This run uses the ASAP7 PDK with modified .lib files. The gates' delay, capacitance and power values were changed, so the results differ from those of the original ASAP7. The other PDK files (.lef, .gds, wire RC) are unchanged.

--- src/rtl/modecount_pkg.sv ---
// Shared constants for the mode counter, its receive-side monitor and benches.
package modecount_pkg;

    localparam logic [1:0] MODE_UP   = 2'b00;
    localparam logic [1:0] MODE_DOWN = 2'b01;
    localparam logic [1:0] MODE_ROTL = 2'b10;
    localparam logic [1:0] MODE_ROTR = 2'b11;

    typedef enum logic [1:0] {
        ST_IDLE  = 2'b00,
        ST_ACQ   = 2'b01,
        ST_TRACK = 2'b10
    } mon_state_e;

    // Index of the set bit of a one-hot mode mask, i.e. the mode it stands for.
    function automatic logic [1:0] mask_to_mode(input logic [3:0] mask);
        logic [1:0] idx;
        idx = MODE_UP;
        for (int i = 0; i < 4; i++) begin
            if (mask[i]) idx = 2'(i);
        end
        return idx;
    endfunction

endpackage

--- src/rtl/modecount_next.sv ---
// Combinational transition classifier: which counter modes explain prev -> sample.
module modecount_next #(
    parameter int N = 4
) (
    input  logic [N-1:0] prev_i,
    input  logic [N-1:0] sample_i,
    output logic [3:0]   hit_o,
    output logic         is_hold_o
);

    logic [N-1:0] inc_val;
    logic [N-1:0] dec_val;
    logic [N-1:0] rotl_val;
    logic [N-1:0] rotr_val;

    always_comb begin
        inc_val   = prev_i + N'(1);
        dec_val   = prev_i - N'(1);
        rotl_val  = {prev_i[N-2:0], prev_i[N-1]};
        rotr_val  = {prev_i[0], prev_i[N-1:1]};
        hit_o[0]  = (sample_i == inc_val);
        hit_o[1]  = (sample_i == dec_val);
        hit_o[2]  = (sample_i == rotl_val);
        hit_o[3]  = (sample_i == rotr_val);
        is_hold_o = (sample_i == prev_i);
    end

endmodule

--- src/rtl/modecount_monitor.sv ---
// Passive monitor: identifies the counter mode on a sample stream, locks to it
// and flags samples that break the locked sequence.
module modecount_monitor
    import modecount_pkg::*;
#(
    parameter int N        = 4,
    parameter int LOCK_CNT = 3,
    parameter int MAX_MISS = 2,
    parameter int ERR_W    = 8
) (
    input  logic             clk,
    input  logic             rst,
    input  logic             sample_valid,
    input  logic [N-1:0]     sample,
    output logic [1:0]       mode_out,
    output logic             locked,
    output logic             err,
    output logic [ERR_W-1:0] err_cnt
);

    localparam int MW = $clog2(LOCK_CNT + 1);
    localparam int XW = $clog2(MAX_MISS + 1);

    mon_state_e       state_q, state_d;
    logic [N-1:0]     prev_q, prev_d;
    logic [3:0]       mask_q, mask_d;
    logic [MW-1:0]    match_q, match_d;
    logic [XW-1:0]    miss_q, miss_d;
    logic [1:0]       mode_q, mode_d;
    logic             err_q, err_d;
    logic [ERR_W-1:0] cnt_q, cnt_d;

    logic [3:0]       hit;
    logic             is_hold;
    logic [3:0]       nm;
    logic [MW-1:0]    match_inc;

    modecount_next #(.N(N)) u_next (
        .prev_i    (prev_q),
        .sample_i  (sample),
        .hit_o     (hit),
        .is_hold_o (is_hold)
    );

    always_comb begin
        state_d   = state_q;
        prev_d    = prev_q;
        mask_d    = mask_q;
        match_d   = match_q;
        miss_d    = miss_q;
        mode_d    = mode_q;
        err_d     = 1'b0;
        cnt_d     = cnt_q;
        nm        = mask_q & hit;
        match_inc = (match_q >= MW'(LOCK_CNT)) ? MW'(LOCK_CNT) : match_q + MW'(1);

        if (sample_valid) begin
            if (state_q == ST_IDLE) begin
                prev_d  = sample;
                state_d = ST_ACQ;
                mask_d  = 4'hF;
                match_d = '0;
            end else if (!is_hold) begin
                // Hold samples (counter disabled) never touch history or counters.
                prev_d = sample;
                if (state_q == ST_ACQ) begin
                    if (nm != 4'b0000) begin
                        mask_d  = nm;
                        match_d = match_inc;
                        if ($onehot(nm) && (match_inc >= MW'(LOCK_CNT))) begin
                            state_d = ST_TRACK;
                            mode_d  = mask_to_mode(nm);
                            miss_d  = '0;
                        end
                    end else begin
                        mask_d  = 4'hF;
                        match_d = '0;
                    end
                end else if (hit[mode_q]) begin
                    miss_d = '0;
                end else begin
                    err_d  = 1'b1;
                    cnt_d  = (&cnt_q) ? cnt_q : cnt_q + ERR_W'(1);
                    miss_d = miss_q + XW'(1);
                    if (miss_d == XW'(MAX_MISS)) begin
                        state_d = ST_ACQ;
                        mask_d  = 4'hF;
                        match_d = '0;
                    end
                end
            end
        end
    end

    always_ff @(posedge clk or negedge rst) begin
        if (!rst) begin
            state_q <= ST_IDLE;
            prev_q  <= '0;
            mask_q  <= '0;
            match_q <= '0;
            miss_q  <= '0;
            mode_q  <= MODE_UP;
            err_q   <= 1'b0;
            cnt_q   <= '0;
        end else begin
            state_q <= state_d;
            prev_q  <= prev_d;
            mask_q  <= mask_d;
            match_q <= match_d;
            miss_q  <= miss_d;
            mode_q  <= mode_d;
            err_q   <= err_d;
            cnt_q   <= cnt_d;
        end
    end

    assign mode_out = mode_q;
    assign locked   = (state_q == ST_TRACK);
    assign err      = err_q;
    assign err_cnt  = cnt_q;

endmodule

--- config.mk ---
export PLATFORM = asap7
export DESIGN_NAME = modecount_monitor
export DESIGN_NICKNAME = d
export VERILOG_FILES = /design/src/rtl/modecount_pkg.sv /design/src/rtl/modecount_next.sv /design/src/rtl/modecount_monitor.sv
export SDC_FILE = /design/constraint.sdc
export NUM_CORES = 1
export LEC_CHECK = 0
export BUFFER_PORTS_ARGS = -buffer_cell BUFx2_ASAP7_75t_R
export CAP_MARGIN = 40
export CELL_PAD_IN_SITES_DETAIL_PLACEMENT = 2
export CELL_PAD_IN_SITES_GLOBAL_PLACEMENT = 2
export CORE_MARGIN = 2
export CORE_UTILIZATION = 36
export CORNER = TC
export CTS_CLUSTER_DIAMETER = 8
export DETAILED_ROUTE_END_ITERATION = 16
export PLACE_DENSITY = 0.87
export RECOVER_POWER = 50
export SLEW_MARGIN = 20
export SYNTH_ARGS = -nofsm -noshare
export SYNTH_HDL_FRONTEND = slang
export SYNTH_SLANG_ARGS = --single-unit
export TC_NLDM_LIB_FILES = /design/modified/asap7sc7p5t_AO_RVT_TT_nldm_211120.lib /design/modified/asap7sc7p5t_INVBUF_RVT_TT_nldm_220122.lib /design/modified/asap7sc7p5t_OA_RVT_TT_nldm_211120.lib /design/modified/asap7sc7p5t_SIMPLE_RVT_TT_nldm_211120.lib /design/modified/asap7sc7p5t_SEQ_RVT_TT_nldm_220123.lib
--- constraint.sdc ---
# times in ps, capacitances in fF
create_clock -name clk -period 250 [get_ports clk]
set_input_delay 0 -clock clk [delete_from_list [all_inputs] [get_ports clk]]
set_output_delay 0 -clock clk [all_outputs]
set_load 0.5 [all_outputs]
--- asap7_excerpts/config.mk ---
# Some lines of asap7/config.mk
# A value set with ?= is a default, which the design's own settings replace.
export DONT_USE_CELLS          = *x1p*_ASAP7* *xp*_ASAP7*
export DONT_USE_CELLS          += SDF* ICG*
export MIN_ROUTING_LAYER       ?= M2
export MIN_CLK_ROUTING_LAYER   ?= M4
export MAX_ROUTING_LAYER       ?= M7
--- asap7_excerpts/tech.lef ---
# Some lines of asap7/lef/asap7_tech_1x_201209.lef
LAYER M2
  TYPE ROUTING ;
  DIRECTION HORIZONTAL ;
  WIDTH 0.018 ;
  PITCH 0.045 0.036 ;
END M2
LAYER M3
  TYPE ROUTING ;
  DIRECTION VERTICAL ;
  PITCH 0.036 ;
  WIDTH 0.018 ;
END M3
LAYER M4
  TYPE ROUTING ;
  DIRECTION HORIZONTAL ;
  PITCH 0.048 ;
  WIDTH 0.024 ;
END M4
LAYER M5
  TYPE ROUTING ;
  DIRECTION VERTICAL ;
  PITCH 0.048 ;
  WIDTH 0.024 ;
END M5
LAYER M6
  TYPE ROUTING ;
  DIRECTION HORIZONTAL ;
  PITCH 0.064 ;
  WIDTH 0.032 ;
END M6
LAYER M7
  TYPE ROUTING ;
  DIRECTION VERTICAL ;
  PITCH 0.064 ;
  WIDTH 0.032 ;
  TYPE ROUTING ;
  DIRECTION VERTICAL ;
END M7
# Some lines of asap7/lef/asap7sc7p5t_28_R_1x_220121a.lef
SITE asap7sc7p5t
  CLASS CORE ;
  SIZE 0.054 BY 0.270 ;
END asap7sc7p5t
--- asap7_excerpts/setRC.tcl ---
# Some lines of asap7/setRC.tcl
# kohm/um and fF/um, for estimates until the routed wires are extracted.
set_layer_rc -layer M2 -resistance 4.62311E-02 -capacitance 1.84542E-01
set_layer_rc -layer M3 -resistance 3.63251E-02 -capacitance 1.53955E-01
set_layer_rc -layer M4 -resistance 2.03083E-02 -capacitance 1.89434E-01
set_layer_rc -layer M5 -resistance 1.93005E-02 -capacitance 1.71593E-01
set_layer_rc -layer M6 -resistance 1.18619E-02 -capacitance 1.76146E-01
set_layer_rc -layer M7 -resistance 1.25311E-02 -capacitance 1.47030E-01
set_wire_rc -signal -resistance 3.23151E-02 -capacitance 1.73323E-01
set_wire_rc -clock -resistance 5.13971E-02 -capacitance 1.44549E-01
--- asap7_excerpts/modified/cells.lib ---
/* modified .lib: these are not the original PDK's values */
/* Excerpt of the modified library that the flow read. Cells: for some kinds of gate, the type with
   the most instances after synthesis of the first run. Some cells of the worst setup path after
   layout of the first run are included. Some of that path's arcs have their delay table, with only
   the index points near the path's slews and loads. Where several tables fit an arc's edges, the
   slowest sets its delay; tables that set no delay on this path are left out. The other tables are
   samples, cut to their first index points. Units and nominal conditions, the same in each file,
   are given once. Everything else is left out. */
/* /design/modified/asap7sc7p5t_AO_RVT_TT_nldm_211120.lib (modified) */
library (asap7sc7p5t_AO_RVT_TT_nldm_211120) {
  delay_model : table_lookup;
  capacitive_load_unit (1,ff);
  leakage_power_unit : "1pW";
  time_unit : "1ps";
  voltage_unit : "1V";
  nom_voltage : 0.7;
  lu_table_template (delay_template_7x7_x1) {
    variable_1 : input_net_transition;
    variable_2 : total_output_net_capacitance;
  }
  cell (AO21x1_ASAP7_75t_R) {
    area : 0.08748;
    leakage_power () {
      value : 184.426;
    }
    pin (Y) {
      direction : output;
      function : "(A1 * A2) + (B)";
      max_capacitance : 46.08;
    }
    pin (A1) {
      direction : input;
      capacitance : 0.405898;
      rise_capacitance : 0.405898;
      fall_capacitance : 0.39966;
    }
    pin (A2) {
      direction : input;
      capacitance : 0.416115;
      rise_capacitance : 0.416115;
      fall_capacitance : 0.415815;
    }
    pin (B) {
      direction : input;
      capacitance : 0.416638;
      rise_capacitance : 0.412092;
      fall_capacitance : 0.416638;
    }
  }
  cell (AOI211x1_ASAP7_75t_R) {
    area : 0.17496;
    pin (Y) {
      direction : output;
      function : "(!A1 * !B * !C) + (!A2 * !B * !C)";
      max_capacitance : 46.08;
      timing () {
        related_pin : "B";
        timing_sense : negative_unate;
        timing_type : combinational;
        when : "(!A1 * A2 * !C)";
        cell_fall (delay_template_7x7_x1) {
          index_1 ("10, 20, 40");
          index_2 ("1.44, 2.88, 5.76");
          values ( \
            "9.2886, 12.8533, 19.9039", \
            "11.8872, 15.4662, 22.5145", \
            "15.9757, 20.562, 27.9241" \
          );
        }
      }
    }
    pin (A1) {
      direction : input;
      capacitance : 0.599587;
      rise_capacitance : 0.593754;
      fall_capacitance : 0.599587;
    }
    pin (A2) {
      direction : input;
      capacitance : 0.660692;
      rise_capacitance : 0.64917;
      fall_capacitance : 0.660692;
    }
    pin (B) {
      direction : input;
      capacitance : 0.642891;
      rise_capacitance : 0.632883;
      fall_capacitance : 0.642891;
    }
    pin (C) {
      direction : input;
      capacitance : 0.703859;
      rise_capacitance : 0.703859;
      fall_capacitance : 0.703362;
    }
  }
}
/* /design/modified/asap7sc7p5t_INVBUF_RVT_TT_nldm_220122.lib (modified) */
library (asap7sc7p5t_INVBUF_RVT_TT_nldm_211120) {
  lu_table_template (delay_template_7x7_x1) {
    variable_1 : input_net_transition;
    variable_2 : total_output_net_capacitance;
  }
  cell (BUFx2_ASAP7_75t_R) {
    area : 0.0729;
    leakage_power () {
      value : 139.155;
    }
    pin (Y) {
      direction : output;
      function : "A";
      max_capacitance : 92.16;
    }
    pin (A) {
      direction : input;
      capacitance : 0.486194;
      rise_capacitance : 0.486194;
      fall_capacitance : 0.486149;
    }
  }
  cell (BUFx3_ASAP7_75t_R) {
    area : 0.08748;
    pin (Y) {
      direction : output;
      function : "A";
      max_capacitance : 92.16;
      timing () {
        related_pin : "A";
        timing_sense : positive_unate;
        timing_type : combinational;
        cell_fall (delay_template_7x7_x1) {
          index_1 ("20, 40, 80");
          index_2 ("1.44, 2.88, 5.76");
          values ( \
            "15.636, 17.2078, 19.8607", \
            "20.0423, 21.6959, 24.4367", \
            "26.1294, 27.9084, 30.8091" \
          );
        }
      }
    }
    pin (A) {
      direction : input;
      capacitance : 0.572927;
      rise_capacitance : 0.572927;
      fall_capacitance : 0.572905;
    }
  }
  cell (INVx1_ASAP7_75t_R) {
    area : 0.04374;
    leakage_power () {
      value : 42.9734;
    }
    pin (Y) {
      direction : output;
      function : "!A";
      max_capacitance : 46.08;
      timing () {
        related_pin : "A";
        timing_sense : negative_unate;
        timing_type : combinational;
        cell_rise (delay_template_7x7_x1) {
          index_1 ("5, 10, 20");
          index_2 ("0.72, 1.44, 2.88");
          values ( \
            "4.42058, 6.2984, 9.96832", \
            "5.56759, 7.43418, 11.0803", \
            "7.41965, 9.7719, 13.5453" \
          );
        }
      }
    }
    pin (A) {
      direction : input;
      capacitance : 0.421551;
      rise_capacitance : 0.421551;
      fall_capacitance : 0.42136;
    }
  }
}
/* /design/modified/asap7sc7p5t_OA_RVT_TT_nldm_211120.lib (modified) */
library (asap7sc7p5t_OA_RVT_TT_nldm_211120) {
  lu_table_template (delay_template_7x7_x1) {
    variable_1 : input_net_transition;
    variable_2 : total_output_net_capacitance;
  }
  cell (OA21x2_ASAP7_75t_R) {
    area : 0.10206;
    leakage_power () {
      value : 220.499;
    }
    pin (Y) {
      direction : output;
      function : "(A1 * B) + (A2 * B)";
      max_capacitance : 92.16;
      timing () {
        related_pin : "B";
        timing_sense : positive_unate;
        timing_type : combinational;
        when : "(A1 * !A2)";
        cell_rise (delay_template_7x7_x1) {
          index_1 ("10, 20, 40, 80");
          index_2 ("1.44, 2.88");
          values ( \
            "21.3375, 24.7562", \
            "23.4661, 26.8793", \
            "27.2445, 30.6992", \
            "32.9152, 36.4639" \
          );
        }
      }
    }
    pin (A1) {
      direction : input;
      capacitance : 0.565778;
      rise_capacitance : 0.558088;
      fall_capacitance : 0.565778;
    }
    pin (A2) {
      direction : input;
      capacitance : 0.596589;
      rise_capacitance : 0.595602;
      fall_capacitance : 0.596589;
    }
    pin (B) {
      direction : input;
      capacitance : 0.584107;
      rise_capacitance : 0.584107;
      fall_capacitance : 0.576413;
    }
  }
}
/* /design/modified/asap7sc7p5t_SIMPLE_RVT_TT_nldm_211120.lib (modified) */
library (asap7sc7p5t_SIMPLE_RVT_TT_nldm_211120) {
  lu_table_template (delay_template_7x7_x1) {
    variable_1 : input_net_transition;
    variable_2 : total_output_net_capacitance;
  }
  power_lut_template (power_template_7x7_x1) {
    variable_1 : input_transition_time;
    variable_2 : total_output_net_capacitance;
  }
  cell (AND3x1_ASAP7_75t_R) {
    area : 0.08748;
    leakage_power () {
      value : 89.6764;
    }
    pin (Y) {
      direction : output;
      function : "(A * B * C)";
      max_capacitance : 46.08;
    }
    pin (A) {
      direction : input;
      capacitance : 0.548472;
      rise_capacitance : 0.547865;
      fall_capacitance : 0.548472;
    }
    pin (B) {
      direction : input;
      capacitance : 0.514304;
      rise_capacitance : 0.514304;
      fall_capacitance : 0.503224;
    }
    pin (C) {
      direction : input;
      capacitance : 0.51363;
      rise_capacitance : 0.51363;
      fall_capacitance : 0.501528;
    }
  }
  cell (AND4x1_ASAP7_75t_R) {
    area : 0.10206;
    pin (Y) {
      direction : output;
      function : "(A * B * C * D)";
      max_capacitance : 46.08;
      timing () {
        related_pin : "D";
        timing_sense : positive_unate;
        timing_type : combinational;
        cell_rise (delay_template_7x7_x1) {
          index_1 ("10, 20");
          index_2 ("0.72, 1.44, 2.88");
          values ( \
            "22.8727, 25.9927, 31.2284", \
            "24.0416, 27.1564, 32.3887" \
          );
        }
      }
    }
    pin (A) {
      direction : input;
      capacitance : 0.552997;
      rise_capacitance : 0.551921;
      fall_capacitance : 0.552997;
    }
    pin (B) {
      direction : input;
      capacitance : 0.513845;
      rise_capacitance : 0.513845;
      fall_capacitance : 0.503287;
    }
    pin (C) {
      direction : input;
      capacitance : 0.510853;
      rise_capacitance : 0.510853;
      fall_capacitance : 0.498564;
    }
    pin (D) {
      direction : input;
      capacitance : 0.528034;
      rise_capacitance : 0.528034;
      fall_capacitance : 0.515966;
    }
  }
  cell (NAND2x1_ASAP7_75t_R) {
    area : 0.08748;
    leakage_power () {
      value : 89.4108;
    }
    pin (Y) {
      direction : output;
      function : "(!A) + (!B)";
      max_capacitance : 46.08;
    }
    pin (A) {
      direction : input;
      capacitance : 0.722834;
      rise_capacitance : 0.722834;
      fall_capacitance : 0.696399;
    }
    pin (B) {
      direction : input;
      capacitance : 0.722942;
      rise_capacitance : 0.721855;
      fall_capacitance : 0.722942;
    }
  }
  cell (NAND2x2_ASAP7_75t_R) {
    area : 0.1458;
    pin (Y) {
      direction : output;
      function : "(!A) + (!B)";
      max_capacitance : 92.16;
      timing () {
        related_pin : "A";
        timing_sense : negative_unate;
        timing_type : combinational;
        cell_rise (delay_template_7x7_x1) {
          index_1 ("5, 10, 20");
          index_2 ("1.44, 2.88, 5.76");
          values ( \
            "9.07104, 11.7428, 16.7724", \
            "10.5613, 13.1967, 18.3832", \
            "13.7686, 16.4472, 21.5916" \
          );
        }
      }
    }
    pin (A) {
      direction : input;
      capacitance : 1.4031;
      rise_capacitance : 1.4031;
      fall_capacitance : 1.3487;
    }
    pin (B) {
      direction : input;
      capacitance : 1.48885;
      rise_capacitance : 1.48784;
      fall_capacitance : 1.48885;
    }
  }
  cell (NOR2x1_ASAP7_75t_R) {
    area : 0.08748;
    leakage_power () {
      value : 113.247;
    }
    pin (Y) {
      direction : output;
      function : "(!A * !B)";
      max_capacitance : 46.08;
      timing () {
        related_pin : "A";
        timing_sense : negative_unate;
        timing_type : combinational;
        cell_rise (delay_template_7x7_x1) {
          index_1 ("5, 10, 20");
          index_2 ("0.72, 1.44, 2.88");
          values ( \
            "8.9263, 11.6247, 16.9406", \
            "10.3724, 13.0921, 18.4357", \
            "12.6685, 15.6948, 21.067" \
          );
        }
      }
      internal_power () {
        related_pin : "B";
        rise_power (power_template_7x7_x1) {
          index_1 ("5, 10, 20");
          index_2 ("0.72, 1.44, 2.88");
          values ( \
            "0.303348, 0.309293, 0.313565", \
            "0.293731, 0.302878, 0.305416", \
            "0.287127, 0.292002, 0.297417" \
          );
        }
      }
    }
    pin (A) {
      direction : input;
      capacitance : 0.881197;
      rise_capacitance : 0.848094;
      fall_capacitance : 0.881197;
    }
    pin (B) {
      direction : input;
      capacitance : 0.895118;
      rise_capacitance : 0.895118;
      fall_capacitance : 0.892945;
    }
  }
  cell (OR5x1_ASAP7_75t_R) {
    area : 0.11664;
    leakage_power () {
      value : 81.4314;
    }
    pin (Y) {
      direction : output;
      function : "(A) + (B) + (C) + (D) + (E)";
      max_capacitance : 46.08;
      timing () {
        related_pin : "A";
        timing_sense : positive_unate;
        timing_type : combinational;
        cell_rise (delay_template_7x7_x1) {
          index_1 ("5, 10");
          index_2 ("0.72, 1.44");
          values ( \
            "17.203, 20.5691", \
            "19.0038, 22.3434" \
          );
        }
      }
    }
    pin (A) {
      direction : input;
      capacitance : 0.449495;
      rise_capacitance : 0.449495;
      fall_capacitance : 0.448308;
    }
    pin (B) {
      direction : input;
      capacitance : 0.40861;
      rise_capacitance : 0.398596;
      fall_capacitance : 0.40861;
    }
    pin (C) {
      direction : input;
      capacitance : 0.407165;
      rise_capacitance : 0.396864;
      fall_capacitance : 0.407165;
    }
    pin (D) {
      direction : input;
      capacitance : 0.407713;
      rise_capacitance : 0.397626;
      fall_capacitance : 0.407713;
    }
    pin (E) {
      direction : input;
      capacitance : 0.440171;
      rise_capacitance : 0.429353;
      fall_capacitance : 0.440171;
    }
  }
  cell (TIEHIx1_ASAP7_75t_R) {
    area : 0.04374;
    leakage_power () {
      value : 1.10481;
    }
    pin (H) {
      direction : output;
      function : "1";
    }
  }
  cell (XNOR2x2_ASAP7_75t_R) {
    area : 0.16038;
    leakage_power () {
      value : 208.153;
    }
    pin (Y) {
      direction : output;
      function : "(A * B) + (!A * !B)";
      max_capacitance : 92.16;
      timing () {
        related_pin : "A";
        timing_sense : positive_unate;
        timing_type : combinational;
        when : "B";
        cell_fall (delay_template_7x7_x1) {
          index_1 ("10, 20, 40");
          index_2 ("2.88, 5.76");
          values ( \
            "20.0595, 23.8053", \
            "21.6695, 25.4211", \
            "24.6887, 28.4458" \
          );
        }
      }
      internal_power () {
        related_pin : "B";
        when : "!A";
        rise_power (power_template_7x7_x1) {
          index_1 ("5, 10, 20");
          index_2 ("1.44, 2.88");
          values ( \
            "0.450516, 0.457727", \
            "0.446873, 0.453785", \
            "0.44151, 0.448422" \
          );
        }
      }
    }
    pin (A) {
      direction : input;
      capacitance : 0.690585;
      rise_capacitance : 0.687559;
      fall_capacitance : 0.690585;
    }
    pin (B) {
      direction : input;
      capacitance : 0.667647;
      rise_capacitance : 0.667647;
      fall_capacitance : 0.593397;
    }
  }
}
/* /design/modified/asap7sc7p5t_SEQ_RVT_TT_nldm_220123.lib (modified) */
library (asap7sc7p5t_SEQ_RVT_TT_nldm_220123) {
  lu_table_template (delay_template_7x7) {
    variable_1 : input_net_transition;
    variable_2 : total_output_net_capacitance;
  }
  power_lut_template (passive_power_template_7x1) {
    variable_1 : input_transition_time;
  }
  cell (DFFASRHQNx1_ASAP7_75t_R) {
    area : 0.37908;
    leakage_power () {
      value : 458.802;
    }
    pin (QN) {
      direction : output;
      function : "IQN";
      max_capacitance : 46.08;
      timing () {
        related_pin : "CLK";
        timing_sense : non_unate;
        timing_type : rising_edge;
        cell_fall (delay_template_7x7) {
          index_1 ("20, 40, 80");
          index_2 ("0.72, 1.44, 2.88");
          values ( \
            "43.0389, 47.4127, 54.2297", \
            "47.2824, 51.6614, 58.4804", \
            "53.4316, 57.8251, 64.646" \
          );
        }
      }
    }
    pin (CLK) {
      direction : input;
      capacitance : 0.361061;
      rise_capacitance : 0.361061;
      fall_capacitance : 0.359655;
      internal_power () {
        when : "(!D * !RESETN * !SETN * !QN)";
        rise_power (passive_power_template_7x1) {
          index_1 ("5, 10, 20");
          values ( \
            "0.283035, 0.279954, 0.274782" \
          );
        }
      }
    }
    pin (D) {
      direction : input;
      capacitance : 0.43811;
      rise_capacitance : 0.43811;
      fall_capacitance : 0.435829;
    }
    pin (RESETN) {
      direction : input;
      capacitance : 0.577036;
      rise_capacitance : 0.577036;
      fall_capacitance : 0.575113;
    }
    pin (SETN) {
      direction : input;
      capacitance : 0.841971;
      rise_capacitance : 0.840247;
      fall_capacitance : 0.841971;
    }
    ff (IQN,IQNN) {
      clear : "!SETN";
      clocked_on : "CLK";
      next_state : "!D";
      preset : "!RESETN";
    }
  }
}
The following results are with the modified .lib, not the original.
* Cells and area after synthesis of the first run, for the excerpt's cell types *
cells by type
  cell                           count  area of all instances (µm²)
  DFFASRHQNx1                    25     9.477
  INVx1                          19     0.831
  XNOR2x2                        18     2.887
  NOR2x1                         15     1.312
  AO21x1                         12     1.050
  AND3x1                         11     0.962
  BUFx2                          8      0.583
  NAND2x1                        7      0.612
  OA21x2                         6      0.612
  AND4x1                         5      0.510
  OR5x1                          4      0.467
  AOI211x1                       3      0.525
  NAND2x2                        2      0.292
  BUFx3                          1      0.087
  TIEHIx1                        1      0.044
  types not in the excerpt (18)  41     5.045
  total                          178    25.296

* Worst setup path after layout of the first run, arc by arc *
Loads are pin plus wire capacitance. Wire resistance can move a delay away from a plain table lookup.

start of the path
  path type = register to register
  launch clock arrival = 35.3 ps

arc by arc
  cell         pins       edges         input wire delay (ps)  input transition (ps)  output load (fF)  cell delay (ps)  arrival at the output (ps)
  DFFASRHQNx1  CLK to QN  rise to fall  0.0                    30.2                   2.22              53.1             88.4
  BUFx2        A to Y     fall to fall  0.3                    25.7                   4.35              22.0             110.8
  OAI21x1      A2 to Y    fall to rise  0.5                    14.6                   0.76              12.1             123.3
  AND4x1       D to Y     rise to rise  0.1                    14.0                   0.97              24.4             147.8
  AOI211x1     B to Y     rise to fall  0.1                    12.5                   2.19              11.7             159.5
  BUFx3        A to Y     fall to fall  0.4                    29.2                   1.63              17.8             177.8
  OA33x2       A3 to Y    fall to fall  0.1                    6.4                    1.94              38.4             216.4
  XNOR2x2      A to Y     fall to fall  0.2                    17.6                   4.71              23.4             240.0
  NAND2x2      A to Y     fall to rise  0.6                    15.5                   3.62              16.2             256.8
  OA21x2       B to Y     rise to rise  0.3                    20.7                   0.82              22.1             279.2

at the end point
  arrival time = 279.3 ps
  data required time = 273.4 ps
  setup slack = -5.8 ps

The following results are with the modified .lib, not the original.
==> results of run 1 <==
## cells by family (layout without fill, tap and decap cells)
| family | count (synthesis) | in the layout | share of synthesized area |
|---|---|---|---|
| simple gates | 62 | 62 | 0.235 |
| compound gates | 36 | 36 | 0.168 |
| buf+inv | 32 | 78 | 0.0801 |
| flops | 25 | 25 | 0.375 |
| xor+xnor | 22 | 22 | 0.141 |
| other cells | 1 | 25 | 0.00173 |
## per-stage QoR
step / hold slack, ps / TNS (ps)
after floorplan: -15.9 / 0
after global placement: 12.5 / -0.445
after detailed placement: 12.7 / -3.98
after CTS: 1.74 / 0
after global routing: 3.14 / -97.8
final: -1.52 / -32.3
## power groups by stage
stage          sequential (W)  combinational [W]   clock, W
6_report             0.000209           0.000245  0.0000542
5_1_grt              0.000212           0.000256  0.0000580
4_1_cts              0.000209           0.000231  0.0000550
3_5_place_dp         0.000213           0.000220          0
3_3_place_gp         0.000212           0.000217          0
2_1_floorplan        0.000207           0.000170          0
## placed cells by master (no fill, tap or decap), drive strengths merged, types with 2 or more instances in the layout
master,count
OR3,3
NAND2,9
NOR2,15
XOR2,2
XNOR2,20
AND3,11
DFFASRHQN,25
INV,19
AOI21,6
BUF,58
AND2,9
AOI211,3
TIEHI,25
OR4,4
OAI21,4
AO21,12
OA21,6
AND4,5
OR5,4
## cell usage after synthesis (all sizes together)
master | number | area share
AND2 | 9 | 0.036
AND3 | 11 | 0.038
AND4 | 5 | 0.020
AND5 | 1 | 0.0046
AO21 | 12 | 0.041
AO221 | 1 | 0.0058
AO31 | 1 | 0.0092
AOI21 | 6 | 0.028
AOI211 | 3 | 0.021
AOI22 | 1 | 0.0058
BUF | 13 | 0.047
DFFASRHQN | 25 | 0.37
INV | 19 | 0.033
NAND2 | 9 | 0.036
NOR2 | 15 | 0.052
OA21 | 6 | 0.024
OA31 | 1 | 0.0086
OA33 | 1 | 0.0058
OAI21 | 4 | 0.018
OR2 | 1 | 0.0035
OR3 | 3 | 0.010
OR4 | 4 | 0.017
OR5 | 4 | 0.018
TIEHI | 1 | 0.0017
XNOR2 | 20 | 0.13
XOR2 | 2 | 0.013
## flip-flops by register name, summed over array words and instances (netlist names)
signal and count:
mask_q 4, state_q 2, prev_q 4, match_q 2
err_cnt 8, miss_q 2, mode_out 2, err 1
## worst reg2reg max path, stage by stage (launching register included)
cell         delay [ps]
DFFASRHQNx1          53
BUFx2                22
OAI21x1              13
AND4x1               24
AOI211x1             12
BUFx3                18
OA33x2               39
XNOR2x2              24
NAND2x2              17
OA21x2               22
## routing by layer
layer / wire length (microns) / global-route usage
M7: 0 / 0
M5: 15 / 0.00831
M6: 0 / 0
M4: 42 / 0.0131
M2: 252 / 0.105
M3: 353 / 0.113
## path summary, 6_finish.rpt
check,start,endpoint,slack (ps),depth (start not counted)
max reg2reg,prev_q[1],state_q[0],-6,9
min in group clk,sample_valid,prev_q[1],5,4
min reg2reg,mode_out[0],mode_out[0],41,1
max in group asynchronous,rst,prev_q[0],228,4
min,rst,err_cnt[4],-2,4
max,prev_q[1],state_q[0],-6,9
## final cells by class
class | instances | area, sq um
fill | 430 | 35.2
multi-input combinational | 120 | 13.8
sequential | 25 | 9.48
timing repair buffer | 55 | 4.68
tap | 60 | 1.75
tie | 25 | 1.09
inverter | 19 | 0.831
clock inverter | 1 | 0.321
clock buffer | 3 | 0.219
## what timing repair did
action                                  CTS  global route
resized for setup                         2             2
hold buffers                             14             0
pin swaps                                 1             5
hold endpoints to repair                 30             0
endpoints found under the setup margin    4            16
setup buffers                             3             8
cloned                                    0             1
==> impl_metrics.env, run 1 <==
export IMPL_status="finished with violations"
export IMPL_failed_checks="negative hold slack, negative setup slack"
export IMPL_ys_ff_latch=25
export IMPL_rows=30
export IMPL_final_cells=308
export IMPL_synth_seq_area_share=0.375
export IMPL_syn_to_final_growth_pct=27.1
export IMPL_pwr_share_comb=0.481
export IMPL_power_leakage_nw=27.5
export IMPL_ys_types=33
export IMPL_wl_per_cell_microns=2.15
export IMPL_final_area_sq_um=32.1
export IMPL_sw_frac_of_total=0.339
export IMPL_p_int_w=0.000336
export IMPL_syn_area_per_cell_sq_um=0.142
export IMPL_cts_tree="done"
export IMPL_dpl_hpwl_microns=417
export IMPL_cpMaxStageDelayCell="DFFASRHQNx1"
export IMPL_critical_path_top_delay_family="compound AO/OA/AOI/OAI gates"
export IMPL_fp_dieW_microns=12.4
export IMPL_power_share_sequential=0.412
export IMPL_die_h_microns=12.4
export IMPL_grt_pass1_vias=1846
export IMPL_cp_start_kind="flop"
export IMPL_cpPeakStageDelay_ps=53
export IMPL_drc=0
export IMPL_p_sw_w=0.000173
export IMPL_path_cells="BUFx2 > OAI21x1 > AND4x1 > AOI211x1 > BUFx3 > OA33x2 > XNOR2x2 > NAND2x2 > OA21x2"
export IMPL_drtPass1Iterations=4
export IMPL_fin_hold_ws_ps=-1.52
export IMPL_placed_area_sq_um=29.4
export IMPL_final_setup_skew_ps=3.34
export IMPL_hold_class="in2async"
export IMPL_synth_warnings=1
export IMPL_drv_slew=0
export IMPL_clkPwrFrac=0.107
export IMPL_io_pins=19
export IMPL_power_per_cell_area_mw_per_mm2=15800
export IMPL_cts_made_buffers=3
export IMPL_finalWeightedCongestion=0.529
export IMPL_cap_viol_max_count=0
export IMPL_htreeDepth=1
export IMPL_gr_total_overflow=0
export IMPL_p_total_w=0.000508
export IMPL_cts_buffer_depth=2
export IMPL_critical_path_class="reg2reg"
export IMPL_netlist_instances=178
export IMPL_tightest_slew_ps=70.9
export IMPL_drtIter0Drc=58
export IMPL_fin_nets=256
export IMPL_drt_total_wl_microns=663
export IMPL_ant_nets=0
export IMPL_irDropWorstVdd_uv=4170
export IMPL_path_buf_inv=2
export IMPL_core_area_sq_um=67.4
export IMPL_dieArea_sq_um=153
export IMPL_start_util=0.376
export IMPL_layout_min_cycle_time_ps=256
export IMPL_clockRootBuffer="BUFx2"
export IMPL_vias=1932
export IMPL_cts_sinks=25
export IMPL_clock_latency_ps=35
export IMPL_grt_usage=0.0501
export IMPL_end_kind="flop"
export IMPL_num_antenna_cells=0
export IMPL_rsz0062_at_grt="yes"
export IMPL_finalSetupViolCount=10
export IMPL_crit_fanout=5
export IMPL_dp_slack_ps=-2.86
export IMPL_netlist_area_sq_um=25.3
export IMPL_clk_pin_slew_ps=30
export IMPL_grt_start_max_net_pins=26
export IMPL_via_per_inst=6.27
export IMPL_fin_ws_ps=-5.85
export IMPL_drive_gt1_frac=0.415
export IMPL_dpl_cell_count=278
export IMPL_fin_crit_sh=1.02
export IMPL_timing_slew_headroom=0.779
export IMPL_max_freq_mhz=3910
export IMPL_grt_pass1_wl_microns=975
export IMPL_post_route_util=0.477
export IMPL_hold_viol_final=2
export IMPL_worstPathArrival_ps=279
export IMPL_required_ps=273
export IMPL_numPortBuffers=18
(Power assumes the default switching activity.)
==> run 2, diff against run 1 <==
--- a/config.mk
+++ b/config.mk
@@ -5,7 +5,7 @@
 export SDC_FILE = /design/constraint.sdc
 export NUM_CORES = 1
 export LEC_CHECK = 0
-export BUFFER_PORTS_ARGS = -buffer_cell BUFx2_ASAP7_75t_R
+export BUFFER_PORTS_ARGS = -buffer_cell BUFx4_ASAP7_75t_R
 export CAP_MARGIN = 40
 export CELL_PAD_IN_SITES_DETAIL_PLACEMENT = 2
 export CELL_PAD_IN_SITES_GLOBAL_PLACEMENT = 2
The following results are with the modified .lib, not the original.
==> impl_metrics.env, run 2 (synthesis results as in run 1) <==
export IMPL_status="finished with violations"
export IMPL_failed_checks="negative setup slack"
export IMPL_drc=0
export IMPL_cts_made_buffers=3
export IMPL_required_ps=284
export IMPL_path_cells="BUFx6f > XNOR2x2 > OR5x1 > AO21x1 > OA31x2 > AO31x2 > BUFx6f > AO21x1 > AND2x4"
export IMPL_cts_sinks=25
export IMPL_drv_slew=0
export IMPL_final_setup_skew_ps=3.00
export IMPL_n_fill_cell=435
export IMPL_finalWeightedCongestion=0.527
export IMPL_gr_total_overflow=0
export IMPL_hold_viol_final=0
export IMPL_dpl_hpwl_microns=424
export IMPL_drtPass1Iterations=4
export IMPL_fin_nets=249
export IMPL_end_kind="flop"
export IMPL_worstPathArrival_ps=285
export IMPL_cp_start_kind="flop"
export IMPL_cts_buffer_depth=2
export IMPL_fin_ws_ps=-0.707
export IMPL_drive_gt1_frac=0.402
export IMPL_drt_total_wl_microns=581
export IMPL_cts_tree="done"
export IMPL_dp_slack_ps=-0.435
export IMPL_rsz0062_at_grt="yes"
export IMPL_final_area_sq_um=32.1
export IMPL_tightest_slew_ps=65.5
export IMPL_hold_class="in2async"
export IMPL_grt_usage=0.0475
export IMPL_start_util=0.376
export IMPL_largest_register_ffs=8
export IMPL_clockRootBuffer="BUFx2"
export IMPL_cap_viol_max_count=0
export IMPL_grt_pass1_wl_microns=940
export IMPL_cpMaxStageDelayCell="DFFASRHQNx1"
export IMPL_fin_crit_sh=1.00
export IMPL_layout_min_cycle_time_ps=251
export IMPL_ant_nets=0
export IMPL_dpl_cell_count=278
export IMPL_irDropWorstVdd_uv=3210
export IMPL_clock_latency_ps=35
export IMPL_rows=30
export IMPL_power_leakage_nw=27.7
export IMPL_timing_slew_headroom=0.795
export IMPL_via_per_inst=5.99
export IMPL_p_total_w=0.000513
export IMPL_drtIter0Drc=48
export IMPL_cpPeakStageDelay_ps=46
export IMPL_final_cells=301
export IMPL_dieArea_sq_um=153
export IMPL_grt_pass1_vias=1845
export IMPL_numPortBuffers=18
export IMPL_die_h_microns=12.4
export IMPL_clk_pin_slew_ps=30
export IMPL_layout_common_cells="DFFASRHQNx1, TIEHIx1, INVx1, XNOR2x2, BUFx4"
export IMPL_wl_per_cell_microns=1.93
export IMPL_max_freq_mhz=3990
export IMPL_fp_dieW_microns=12.4
export IMPL_critical_path_class="reg2reg"
export IMPL_crit_fanout=10
export IMPL_core_area_sq_um=67.4
export IMPL_syn_to_final_growth_pct=26.8
export IMPL_num_antenna_cells=0
export IMPL_htreeDepth=1
export IMPL_vias=1804
export IMPL_finalSetupViolCount=2
export IMPL_placed_area_sq_um=29.9
export IMPL_grt_start_max_net_pins=26
export IMPL_io_pins=19
export IMPL_power_per_cell_area_mw_per_mm2=16000
-- run 2: changes by cell type in the layout (fill, tap and decap cells not counted) --
cell	delta
BUFx2	-19
BUFx3	-5
BUFx4	+18
BUFx6f	-1
NOR2x1	-1
NOR2x2	+1
-- run 2: final timing paths --
| kind | slack [ps] | startpoint | depth (start not counted) | to |
|---|---|---|---|---|
| worst max register to register | -0.7 | prev_q[1] | 9 | match_q[1] |
| worst min-delay path | 5 | rst | 4 | err_cnt[0] |
| worst min register to register | 41 | mode_out[0] | 1 | mode_out[0] |
| worst max-delay path | -0.7 | prev_q[1] | 9 | match_q[1] |
| min in group clk | 9 | sample_valid | 4 | prev_q[1] |
| max in group asynchronous | 226 | rst | 4 | prev_q[3] |
-- run 2: layer usage --
metal,vias up,wire [microns],global-route usage
M1,691,-,-
M2,1039,241,0.104
M3,58,290,0.0984
M4,16,30,0.0126
M5,0,19,0.0142
M6,0,0,0
M7,-,0,0
-- run 2: final cells by class --
| class | instances | area (sq um) | share of cell area |
|---|---|---|---|
| Tie cell | 25 | 1.09 | 0.0341 |
| Clock buffer | 3 | 0.219 | 0.00682 |
| Tap cell | 60 | 1.75 | 0.0545 |
| Multi-Input combinational cell | 120 | 13.8 | 0.431 |
| Inverter | 19 | 0.831 | 0.0259 |
| Timing Repair Buffer | 48 | 4.55 | 0.142 |
| Sequential cell | 25 | 9.48 | 0.295 |
| Clock inverter | 1 | 0.321 | 0.0100 |
-- run 2: where the power goes --
| part | leakage (nW) | switching (W) | internal, W |
|---|---|---|---|
| Sequential | 7.11 | 0.0000334 | 0.000176 |
| Combinational | 20.3 | 0.0000976 | 0.000152 |
| Clock | 0.328 | 0.0000350 | 0.0000188 |
-- run 2: stage by stage --
step                       util  hold slack (ps)  setup TNS (ps)
final                     0.476             5.47           -1.21
after floorplan               -            -15.9               0
after global placement    0.444             7.57               0
after CTS                 0.474             5.41               0
after detailed placement  0.444             7.96          -0.435
after global routing      0.476             6.23           -35.8
-- run 2: timing repair --
item / 4_1_cts / 5_1_grt
setup endpoints to repair: 5 / 15
setup buffers: 4 / 1
hold endpoints to repair: 29 / 0
pin swaps: 3 / 4
cloned: 0 / 0
resized for setup: 2 / 2
hold buffers: 14 / 0
-- run 2: critical path, delay by kind of cell (launching register included) --
family,cells,cell delay [ps]
DFF,1,46
and+or+nand+nor,2,58
xor gates and xnor gates,1,24
buffers and inverters,2,31
AOI/OAI and AO/OA,4,86
==> run 3, diff against run 2 <==
--- a/config.mk
+++ b/config.mk
@@ -5,7 +5,7 @@
 export SDC_FILE = /design/constraint.sdc
 export NUM_CORES = 1
 export LEC_CHECK = 0
-export BUFFER_PORTS_ARGS = -buffer_cell BUFx4_ASAP7_75t_R
+export BUFFER_PORTS_ARGS = -buffer_cell BUFx2_ASAP7_75t_R
 export CAP_MARGIN = 40
 export CELL_PAD_IN_SITES_DETAIL_PLACEMENT = 2
 export CELL_PAD_IN_SITES_GLOBAL_PLACEMENT = 2
@@ -14,6 +14,7 @@
 export CORNER = TC
 export CTS_CLUSTER_DIAMETER = 8
 export DETAILED_ROUTE_END_ITERATION = 16
+export GPL_TIMING_DRIVEN = 0
 export PLACE_DENSITY = 0.87
 export RECOVER_POWER = 50
 export SLEW_MARGIN = 20
The following results are with the modified .lib, not the original.
==> impl_metrics.env, run 3 (synthesis results as in run 1) <==
export IMPL_clk_pin_slew_ps=26
export IMPL_fin_crit_sh=1.03
export IMPL_grt_pass1_wl_microns=875
export IMPL_n_fill_cell=458
export IMPL_cts_sinks=25
export IMPL_vias=1768
export IMPL_max_freq_mhz=3870
export IMPL_hold_class="in2async"
export IMPL_gr_total_overflow=0
export IMPL_dp_slack_ps=-17.8
export IMPL_numPortBuffers=16
export IMPL_wl_per_cell_microns=1.79
export IMPL_irDropWorstVdd_uv=2450
export IMPL_power_per_cell_area_mw_per_mm2=15800
export IMPL_r2r_end="match_q[1]"
export IMPL_fin_hold_ws_ps=3.37
export IMPL_rows=30
export IMPL_final_common_cell="BUFx2"
export IMPL_drtPass1Iterations=2
export IMPL_drc=0
export IMPL_cap_viol_max_count=0
export IMPL_end_kind="flop"
export IMPL_drtIter0Drc=43
export IMPL_grt_usage=0.0440
export IMPL_layout_min_cycle_time_ps=259
export IMPL_cts_tree="done"
export IMPL_htreeDepth=1
export IMPL_worstPathArrival_ps=290
export IMPL_finalWeightedCongestion=0.542
export IMPL_hold_viol_final=0
export IMPL_r2r_cells=9
export IMPL_start_util=0.376
export IMPL_tns_ps=-30.1
export IMPL_finalSetupViolCount=7
export IMPL_num_antenna_cells=0
export IMPL_core_area_sq_um=67.4
export IMPL_final_cells=303
export IMPL_crit_fanout=8
export IMPL_tightest_slew_ps=66.4
export IMPL_drive_gt1_frac=0.395
export IMPL_layout_common_cells="BUFx2, DFFASRHQNx1, TIEHIx1, INVx1, XNOR2x2"
export IMPL_r2r_slack_ps=-9
export IMPL_power_leakage_nw=26.4
export IMPL_required_ps=281
export IMPL_via_per_inst=5.83
export IMPL_status="finished with violations"
export IMPL_failed_checks="negative setup slack"
export IMPL_dpl_cell_count=278
export IMPL_final_setup_skew_ps=2.67
export IMPL_critical_path_class="reg2reg"
export IMPL_fp_dieW_microns=12.4
export IMPL_syn_to_final_growth_pct=23.8
export IMPL_cp_start_kind="flop"
export IMPL_critPathLaunch="prev_q[0]"
export IMPL_cts_made_buffers=3
export IMPL_grt_start_max_net_pins=26
export IMPL_fin_nets=251
export IMPL_dieArea_sq_um=153
export IMPL_rsz0062_at_grt="yes"
export IMPL_die_h_microns=12.4
export IMPL_clockRootBuffer="BUFx2"
export IMPL_cts_buffer_depth=2
export IMPL_clock_latency_ps=33
export IMPL_io_pins=19
export IMPL_drt_total_wl_microns=541
export IMPL_r2r_start="prev_q[0]"
export IMPL_grt_pass1_vias=1765
export IMPL_p_total_w=0.000496
export IMPL_ant_nets=0
export IMPL_largest_register_ffs=8
export IMPL_timing_slew_headroom=0.792
export IMPL_fin_ws_ps=-8.54
export IMPL_dpl_hpwl_microns=412
export IMPL_drv_slew=0
==> run 3: through the flow <==
step,utilization,cell area (sq um)
2_1_floorplan,-,26.3
3_3_place_gp,0.434,29.3
3_5_place_dp,0.434,29.3
4_1_cts,0.460,31.0
5_1_grt,0.465,31.3
6_report,0.465,31.3
==> run 3: cell type report <==
class / instances / area, sq um / share of cell area
Sequential cell: 25 / 9.48 / 0.303
Timing Repair Buffer: 38 / 3.02 / 0.0964
Tie cell: 25 / 1.09 / 0.0349
Inverter: 19 / 0.831 / 0.0265
Clock buffer: 3 / 0.219 / 0.00698
Tap cell: 60 / 1.75 / 0.0559
Multi-Input combinational cell: 120 / 13.8 / 0.439
Buffer: 12 / 1.12 / 0.0358
Clock inverter: 1 / 0.0437 / 0.00140
==> run 3: per-layer routing <==
| layer | up-vias | wire, microns | global-route usage | part of all wire |
|---|---|---|---|---|
| M2 | 1021 | 220 | 0.0915 | 0.41 |
| M4 | 13 | 15 | 0.00890 | 0.028 |
| M5 | 0 | 14 | 0.0115 | 0.026 |
| M1 | 696 | - | - | - |
| M3 | 38 | 291 | 0.0988 | 0.54 |
| M6 | 0 | 0 | 0 | 0 |
| M7 | - | 0 | 0 | 0 |
==> run 3: worst max-delay path by stage <==
stage                 end  slack, ps  depth (start not counted)
2_1_floorplan  match_q[1]          2                          8
3_3_place_gp   match_q[1]        -18                          8
3_5_place_dp   match_q[1]        -18                          8
4_1_cts        match_q[1]         -6                          9
5_1_grt        match_q[1]        -14                          9
6_report       match_q[1]         -9                          9
==> run 3: power breakdown <==
part	total, W	leakage [nW]	switching [W]	internal [W]
Combinational	0.000240	19.1	0.0000987	0.000141
Clock	0.0000468	0.230	0.0000301	0.0000166
Sequential	0.000210	7.11	0.0000335	0.000176
==> run 3: what timing repair did <==
| item | CTS | global route |
|---|---|---|
| pin swaps | 10 | 6 |
| setup endpoints to repair | 12 | 14 |
| setup buffers | 9 | 4 |
| resized for setup | 0 | 1 |
| hold endpoints to repair | 29 | 0 |
| hold buffers | 9 | 0 |
==> run 3: worst max-delay path, stage by stage, from the launching register on <==
cell and delay [ps]:
DFFASRHQNx1 54, BUFx6f 18, XNOR2x2 22, OR5x1 42, AO21x1 18, OA31x2 30
AO31x2 24, BUFx3 16, AO21x1 15, AND2x4 13
